`src/rtl/sc_regctrl_pkg.sv`:
```
// Shared definitions for the register/counter sequencing controller and its
// timing helpers: FSM state encodings and default datapath widths.
package sc_regctrl_pkg;

  typedef enum logic [1:0] {
    IDLE  = 2'b00,
    CLEAR = 2'b01,
    RUN   = 2'b10,
    DONE  = 2'b11
  } regCtrlState_t;

  localparam int REGCTRL_DATAWIDTH_DEFAULT  = 4;
  localparam int REGCTRL_PRESCWIDTH_DEFAULT = 20;

endpackage

```
`src/rtl/sc_regctrl_prescaler.sv`:
```
// Free-running prescaler: counts enabled cycles and flags terminal count when
// the count equals the programmed period, wrapping to zero on the next enable.
module sc_regctrl_prescaler
  import sc_regctrl_pkg::*;
#(
  parameter int RegPRESC_WIDTH = REGCTRL_PRESCWIDTH_DEFAULT
) (
  input  logic                      SC_RegPRESC_CLOCK_50,
  input  logic                      SC_RegPRESC_RESET_InLow,
  input  logic                      enable,
  input  logic                      clear,
  input  logic [RegPRESC_WIDTH-1:0] period,
  output logic                      tc
);

  logic [RegPRESC_WIDTH-1:0] count;

  assign tc = (count == period);

  // Clear wins over enable so a fresh sequence always starts from zero.
  always_ff @(posedge SC_RegPRESC_CLOCK_50 or negedge SC_RegPRESC_RESET_InLow) begin
    if (!SC_RegPRESC_RESET_InLow) begin
      count <= '0;
    end else if (clear) begin
      count <= '0;
    end else if (enable) begin
      count <= tc ? '0 : count + 1'b1;
    end
  end

endmodule

```
`src/rtl/sc_regcounter_ctrl.sv`:
```
// Sequencing controller: clears a downstream register counter, then issues a
// programmed number of increment strobes at a prescaled tick rate and reports done.
module sc_regcounter_ctrl
  import sc_regctrl_pkg::*;
#(
  parameter int RegCTRL_DATAWIDTH  = REGCTRL_DATAWIDTH_DEFAULT,
  parameter int RegCTRL_PRESCWIDTH = REGCTRL_PRESCWIDTH_DEFAULT
) (
  input  logic                          SC_RegCTRL_CLOCK_50,
  input  logic                          SC_RegCTRL_RESET_InLow,
  input  logic                          SC_RegCTRL_start_InHigh,
  input  logic                          SC_RegCTRL_pause_InHigh,
  input  logic                          SC_RegCTRL_abort_InHigh,
  input  logic [RegCTRL_PRESCWIDTH-1:0] SC_RegCTRL_period_InBUS,
  input  logic [RegCTRL_DATAWIDTH-1:0]  SC_RegCTRL_limit_InBUS,
  output logic                          SC_RegCTRL_clear_OutHigh,
  output logic                          SC_RegCTRL_inc_OutHigh,
  output logic                          SC_RegCTRL_busy_OutHigh,
  output logic                          SC_RegCTRL_done_OutHigh,
  output logic [1:0]                    SC_RegCTRL_state_OutBUS
);

  regCtrlState_t state, nextState;

  logic [RegCTRL_PRESCWIDTH-1:0] periodReg;
  logic [RegCTRL_DATAWIDTH-1:0]  limitReg;
  logic [RegCTRL_DATAWIDTH-1:0]  tickCount;
  logic [RegCTRL_DATAWIDTH-1:0]  lastTick;
  logic                          startAccept;
  logic                          runActive;
  logic                          prescTc;
  logic                          incFire;

  assign startAccept = (state == IDLE) && SC_RegCTRL_start_InHigh && !SC_RegCTRL_abort_InHigh;
  assign runActive   = (state == RUN) && !SC_RegCTRL_pause_InHigh && !SC_RegCTRL_abort_InHigh;
  assign incFire     = runActive && prescTc;
  assign lastTick    = limitReg - RegCTRL_DATAWIDTH'(1);

  assign SC_RegCTRL_state_OutBUS = state;

  sc_regctrl_prescaler #(
    .RegPRESC_WIDTH(RegCTRL_PRESCWIDTH)
  ) prescaler (
    .SC_RegPRESC_CLOCK_50   (SC_RegCTRL_CLOCK_50),
    .SC_RegPRESC_RESET_InLow(SC_RegCTRL_RESET_InLow),
    .enable                 (runActive),
    .clear                  (state == CLEAR),
    .period                 (periodReg),
    .tc                     (prescTc)
  );

  always_ff @(posedge SC_RegCTRL_CLOCK_50 or negedge SC_RegCTRL_RESET_InLow) begin
    if (!SC_RegCTRL_RESET_InLow) begin
      state <= IDLE;
    end else begin
      state <= nextState;
    end
  end

  // Period and limit are captured only on an accepted start, so start while busy cannot disturb them.
  always_ff @(posedge SC_RegCTRL_CLOCK_50 or negedge SC_RegCTRL_RESET_InLow) begin
    if (!SC_RegCTRL_RESET_InLow) begin
      periodReg <= '0;
      limitReg  <= '0;
      tickCount <= '0;
    end else begin
      if (startAccept) begin
        periodReg <= SC_RegCTRL_period_InBUS;
        limitReg  <= SC_RegCTRL_limit_InBUS;
      end
      if (state == CLEAR) begin
        tickCount <= '0;
      end else if (incFire) begin
        tickCount <= tickCount + 1'b1;
      end
    end
  end

  always_comb begin
    nextState                = state;
    SC_RegCTRL_clear_OutHigh = 1'b0;
    SC_RegCTRL_inc_OutHigh   = 1'b0;
    SC_RegCTRL_busy_OutHigh  = 1'b0;
    SC_RegCTRL_done_OutHigh  = 1'b0;
    case (state)
      IDLE: begin
        if (startAccept) nextState = CLEAR;
      end
      CLEAR: begin
        SC_RegCTRL_clear_OutHigh = 1'b1;
        SC_RegCTRL_busy_OutHigh  = 1'b1;
        if (SC_RegCTRL_abort_InHigh) nextState = IDLE;
        else if (limitReg == '0)     nextState = DONE;
        else                         nextState = RUN;
      end
      RUN: begin
        SC_RegCTRL_busy_OutHigh = 1'b1;
        if (SC_RegCTRL_abort_InHigh) begin
          SC_RegCTRL_clear_OutHigh = 1'b1;
          nextState                = IDLE;
        end else if (incFire) begin
          SC_RegCTRL_inc_OutHigh = 1'b1;
          if (tickCount == lastTick) nextState = DONE;
        end
      end
      DONE: begin
        SC_RegCTRL_done_OutHigh = 1'b1;
        nextState               = IDLE;
      end
      default: nextState = IDLE;
    endcase
  end

endmodule
```
`config.mk`:
```
export PLATFORM = asap7
export DESIGN_NAME = sc_regcounter_ctrl
export DESIGN_NICKNAME = d
export VERILOG_FILES = /design/src/rtl/sc_regctrl_pkg.sv /design/src/rtl/sc_regctrl_prescaler.sv /design/src/rtl/sc_regcounter_ctrl.sv
export SDC_FILE = /design/constraint.sdc
export NUM_CORES = 1
export LEC_CHECK = 0
export ABC_AREA = 1
export BUFFER_PORTS_ARGS = -buffer_cell BUFx4_ASAP7_75t_R
export CORE_MARGIN = 1
export CORE_UTILIZATION = 60
export CORNER = TC
export CTS_CLUSTER_DIAMETER = 10
export DETAILED_ROUTE_END_ITERATION = 6
export PLACE_DENSITY = 0.79
export SETUP_SLACK_MARGIN = 5.0
export SYNTH_ARGS = -nofsm -noshare
export SYNTH_HDL_FRONTEND = slang
export SYNTH_HIERARCHICAL = 1
export SYNTH_MINIMUM_KEEP_SIZE = 0
export SYNTH_SLANG_ARGS = --single-unit
```
`constraint.sdc`:
```
# times in ps, capacitances in fF
create_clock -name SC_RegCTRL_CLOCK_50 -period 444 [get_ports SC_RegCTRL_CLOCK_50]
set_clock_uncertainty 10 [all_clocks]
set_input_delay 22.2 -clock SC_RegCTRL_CLOCK_50 [delete_from_list [all_inputs] [get_ports SC_RegCTRL_CLOCK_50]]
set_output_delay 22.2 -clock SC_RegCTRL_CLOCK_50 [all_outputs]
set_load 0.5 [all_outputs]
```
After elaboration in Yosys (flattened, before gate mapping)
Index checks and enable logic that the tools add are counted.

word-level totals
  bits in registers = 50
  output and inout bits = 6
  word-level logic and storage cells = 48

operators by class
  $add $sub $neg = 3
  eq/ne operators = 8
  multiplexer cells = 19
  reductions and logical operators = 13

operators by type and width
  cell                                                   count
  2-to-1 mux 20 bit                                      3
  adder 20 x 1 -> 20 bit, second input constant          1
  equality test 20 bit                                   1
  2-to-1 mux 2 bit                                       5
  2-to-1 mux 4 bit                                       2
  case mux 2 bit (4 select lines)                        1
  2-to-1 mux 1 bit                                       7
  logical AND 1 bit                                      5
  adder 4 x 1 -> 4 bit, second input constant            1
  equality test 2 bit, second input constant             2
  equality test 4 bit                                    1
  zero test 4 bit                                        1
  nonzero test 2 bit                                     2
  subtractor 4 x 1 -> 4 bit, second input constant       1
  inequality test 3 x 2 -> 1 bit, second input constant  1
  inequality test 3 bit, second input constant           1
  AND reduction 3 bit                                    1
  equality test 2 x 1 -> 1 bit, second input constant    1
  zero test 1 bit                                        2
  zero test 2 bit                                        1
  inequality test 2 bit, second input constant           1
  case mux 1 bit (2 select lines)                        1
  OR reduction 2 bit                                     1

Depth between registers and ports, before layout
  depth after elaboration = 7
  mapped depth = 11
  gate-level depth less buffers = 10

Cells and area by module
Netlist, hierarchy kept.

by module, submodules not included
  module                instances  cells an instance  area each (sq um)
  sc_regctrl_prescaler  1          178                24.567
  sc_regcounter_ctrl    1          170                23.911

Worst setup path before layout
No wires, ideal clock.

  kind = register to register
  start point = reg prescaler.count[14]
  end point = reg tickCount[1]
  library setup time = 18.9 ps
  data arrival time = 298.2 ps
  data required time = 415.1 ps
  slack = 116.9 ps
  cell stages (with the launch flop) = 11
  path buffers = 1
  cells stage by stage = DFFASRHQNx1 > XNOR2x2 > INVx1 > AND4x1 > AND3x1 > AND3x1 > AND3x1 > BUFx6f > NAND2x2 > AO21x2 > NOR2x2

between the ends
  cells in the longest elaborated chain, start to end = 3

ends and longest elaborated chain
  item                          RTL line                    text
  start: declaration            sc_regctrl_prescaler.sv:16  logic [RegPRESC_WIDTH-1:0] count;
  start signal: assignment      sc_regctrl_prescaler.sv:27  count <= tc ? '0 : count + 1'b1;
  equality test 20 bit          sc_regctrl_prescaler.sv:18  assign tc = (count == period);
  named net prescTc             sc_regcounter_ctrl.sv:31    logic prescTc;
  logical AND 1 bit             sc_regcounter_ctrl.sv:36    assign incFire = runActive && prescTc;
  nonzero test 2 bit (no line)  n/a
  end signal: assignment        sc_regcounter_ctrl.sv:74    tickCount <= tickCount + 1'b1;
  end: declaration              sc_regcounter_ctrl.sv:27    logic [RegCTRL_DATAWIDTH-1:0] tickCount;

The timed path passes the listed nets, and every way through them passes these cells.
A chain may end at the register's enable or synchronous reset.

Worst setup path in the final report
  start point = reg prescaler.count[14]
  end point = out SC_RegCTRL_inc_OutHigh

between the ends
  cells in the longest elaborated chain, start to end = 5

ends and longest elaborated chain
  item                  RTL line                    text
  equality test 20 bit  sc_regctrl_prescaler.sv:18
  named net prescTc     sc_regcounter_ctrl.sv:31
  logical AND 1 bit     sc_regcounter_ctrl.sv:36
  2-to-1 mux 1 bit      sc_regcounter_ctrl.sv:101   end else if (incFire) begin
  2-to-1 mux 1 bit      sc_regcounter_ctrl.sv:98    if (SC_RegCTRL_abort_InHigh) begin
  2-to-1 mux 1 bit      sc_regcounter_ctrl.sv:85    case (state)
  end: declaration      sc_regcounter_ctrl.sv:17    output logic SC_RegCTRL_inc_OutHigh,

The timed path passes the listed nets, and every way through them passes these cells.

==> results_dict.tcl <==
set metrics [dict create \
    status "finished clean" \
    layout.cells.most_common "BUFx2" \
    post-route-period-util_pct 90.8 \
    startpoint_type "flip-flop" \
    clk_path_buf_depth 2 \
    cp_slowest_stage_delay_ps 86 \
    hold_viol_final 0 \
    cap_violations 0 \
    dp.cells 482 \
    startpoint "prescaler/count[14]" \
    p_switching_uw 289 \
    io_buffer_count 34 \
    final-setup-viol-count 0 \
    worstMarginPinSlew_ps 225 \
    syn_inst 348 \
    wl_per_cell_um 1.53 \
    cts_tree "built" \
    dp_hpwl_um 605 \
    ant_nets 0 \
    m4_length_um 62 \
    rsz0062_at_grt "false" \
    hold_path.startpoint "SC_RegCTRL_period_InBUS[6]" \
    hold_class "primary input to flip-flop" \
    power_uw 724 \
    final.setup.tns_ps 0 \
    crit_chain "XNOR2x2 > INVx1 > AND4x1 > AND3x1 > AND3x1 > AND3x1 > BUFx4" \
    powerDensity_nw_per_um2 12200 \
    required_ps 412 \
    clk_pin_slew_ps 46 \
    synthTopCellsByArea "DFFASRHQNx1 39%, XOR2x2 9.6%, NAND2x1 8.8%, OA21x2 7.8%, NOR2x1 6.1%" \
    syn_area_sq_um 48.5 \
    fin_cells 543 \
    avgSynthCellArea_sq_um 0.139 \
    yosysWarnings 33 \
    initialDrtViolationCount 75 \
    ctsHoldBuffers 53 \
    dieArea_sq_um 121 \
    worstSetupPathType "flip-flop to output port" \
    grt_pass1_wl_um 1400 \
    area_growth_pct 22.4 \
    cts_buffers 5 \
    cts-root-buf "BUFx2" \
    maxSlewViolCount 0 \
    synth-seq-cells 50 \
    synth.distinct_cells 31 \
    pwr-share-seq_pct 36.8 \
    core_sq_um 77.0 \
    slowest_stage "DFFASRHQNx1" \
    wl_m3_um 428 \
    cts_sinks 50 \
    wl_m2_um 321 \
    yosys.area.top_type_share_pct 39.1 \
    layout_common_cells "58 x BUFx2, 50 x DFFASRHQNx1, 50 x TIEHIx1, 49 x NAND2x1, 41 x INVx1" \
    grt_max_degree 51 \
    critPathArrivalTime_ps 371 \
    critPathMaxFanout 5 \
    crit_path_end_kind "output port" \
    power_leakage_uw 0.0414 \
    drc 0 \
    cts_setup_buffers 0 \
    fin_crit_ps 403 \
    start_util_pct 63.0 \
    fp.dieH_um 11.0 \
    grt_usage_pct 8.80 \
    nets 507 \
    clkLatencyLatePin_ps 59 \
    pwr-share-clk_pct 10.0 \
    htreeDepth 2 \
    p_int_uw 435 \
    p_comb_share_pct 53.1 \
    first_pass_iters 2 \
    gp_congestion 0.579 \
    fmax_mhz 2480 \
    die-width_um 11.0 \
    wl_um 831 \
    synthArstFlopShare_pct 100 \
    path_common_cell "AND3x1" \
    switching_share_pct 39.9 \
    layout-drive-gt1-share_pct 41.5 \
    synthFlopType "DFFASRHQNx1" \
    ctsResizeCount 0 \
    yosysSeqAreaShare_pct 39.1 \
    routed_via_density 6.03 \
    grt_pass1_vias 3078 \
    r2r-start "SC_RegCTRL_state_OutBUS[0]" \
    ios 35 \
    rows 32 \
    ir_drop_v 0.00383 \
    relSlewSlack_pct 29.8 \
    grt_overflow 0 \
    num_vias 3274 \
    synth_top_area_cell "DFFASRHQNx1" \
    diodes 0 \
]
==> per-stage QoR <==
step           setup WS (ps)  hold slack (ps)  util [%]  area, sq um
2_1_floorplan            117            -8.96         -         50.6
3_3_place_gp            91.1             39.9      71.0         54.6
3_5_place_dp            84.0             39.7      71.0         54.6
4_1_cts                 39.1             7.42      77.1         59.3
5_1_grt                 27.9             4.63      77.1         59.3
6_report                40.9             8.52      77.1         59.3
==> synth_stat cells (all sizes together) (6+ instances only) <==
master      n
BUF        15
NOR2       37
XOR2       29
OAI21       6
OA21       37
XNOR2      11
INV        46
DFFASRHQN  50
AOI21      11
AND2        9
NAND2      52
AND3       19
AO21        7
==> power groups by stage <==
stage	registers [uW]	logic [uW]	clock network (uW)
final	267	385	72.8
after global routing	272	402	76.2
after CTS	267	384	73.4
after detailed placement	272	375	0
after global placement	271	373	0
after floorplan	252	354	0
==> layout make-up <==
cell class	count	area (sq um)
clock buffers	7	0.744
clock inverters	1	0.0875
fillers	393	17.7
inverters	46	2.17
multi-input cells	235	25.7
flip-flops and latches	50	19.0
well taps	64	1.87
tie cells	50	2.19
repair buffers	90	7.60
==> metal layers <==
metal,part of all wire [%],GRT usage [%],up-vias
M5,2.2,2.16,0
M4,7.5,1.95,18
M1,-,-,1292
M2,39,20.3,1800
M3,52,18.4,164
M6,0,0,0
M7,0,0,-
==> final timing paths <==
| path | slack (ps) | end | cells after the start |
|---|---|---|---|
| setup / recovery | 41 | SC_RegCTRL_inc_OutHigh | 7 |
| hold / removal | 9 | periodReg[6] | 4 |
| setup reg to reg | 77 | prescaler/count[16] | 10 |
| hold reg to reg | 57 | periodReg[2] | 2 |
| max in group asynchronous | 347 | prescaler/count[15] | 3 |
| min in group asynchronous | 25 | limitReg[1] | 3 |
==> worst max-delay path, delay by kind of cell (launching register included) <==
family | cells | cell delay (ps)
AND/OR/NAND/NOR | 4 | 131
flip-flops | 1 | 86
XOR/XNOR | 1 | 48
buffers and inverters | 2 | 47
==> flip-flops by register name, indices dropped and copies added (netlist names) <==
register	flops
limitReg	4
SC_RegCTRL_state_OutBUS	2
prescaler/count	20
periodReg	20
tickCount	4
==> cell families (layout without fill, tap and decap cells) <==
group,Yosys count,count (layout),share of synthesized area (%)
AO/OA/AOI/OAI,62,62,13.5
XOR/XNOR,40,40,13.2
buffers and inverters,61,144,7.67
flip-flops,50,50,39.1
other,2,50,0.180
AND/OR/NAND/NOR,133,133,26.3
Note: power is estimated with default switching activity, not from simulation.
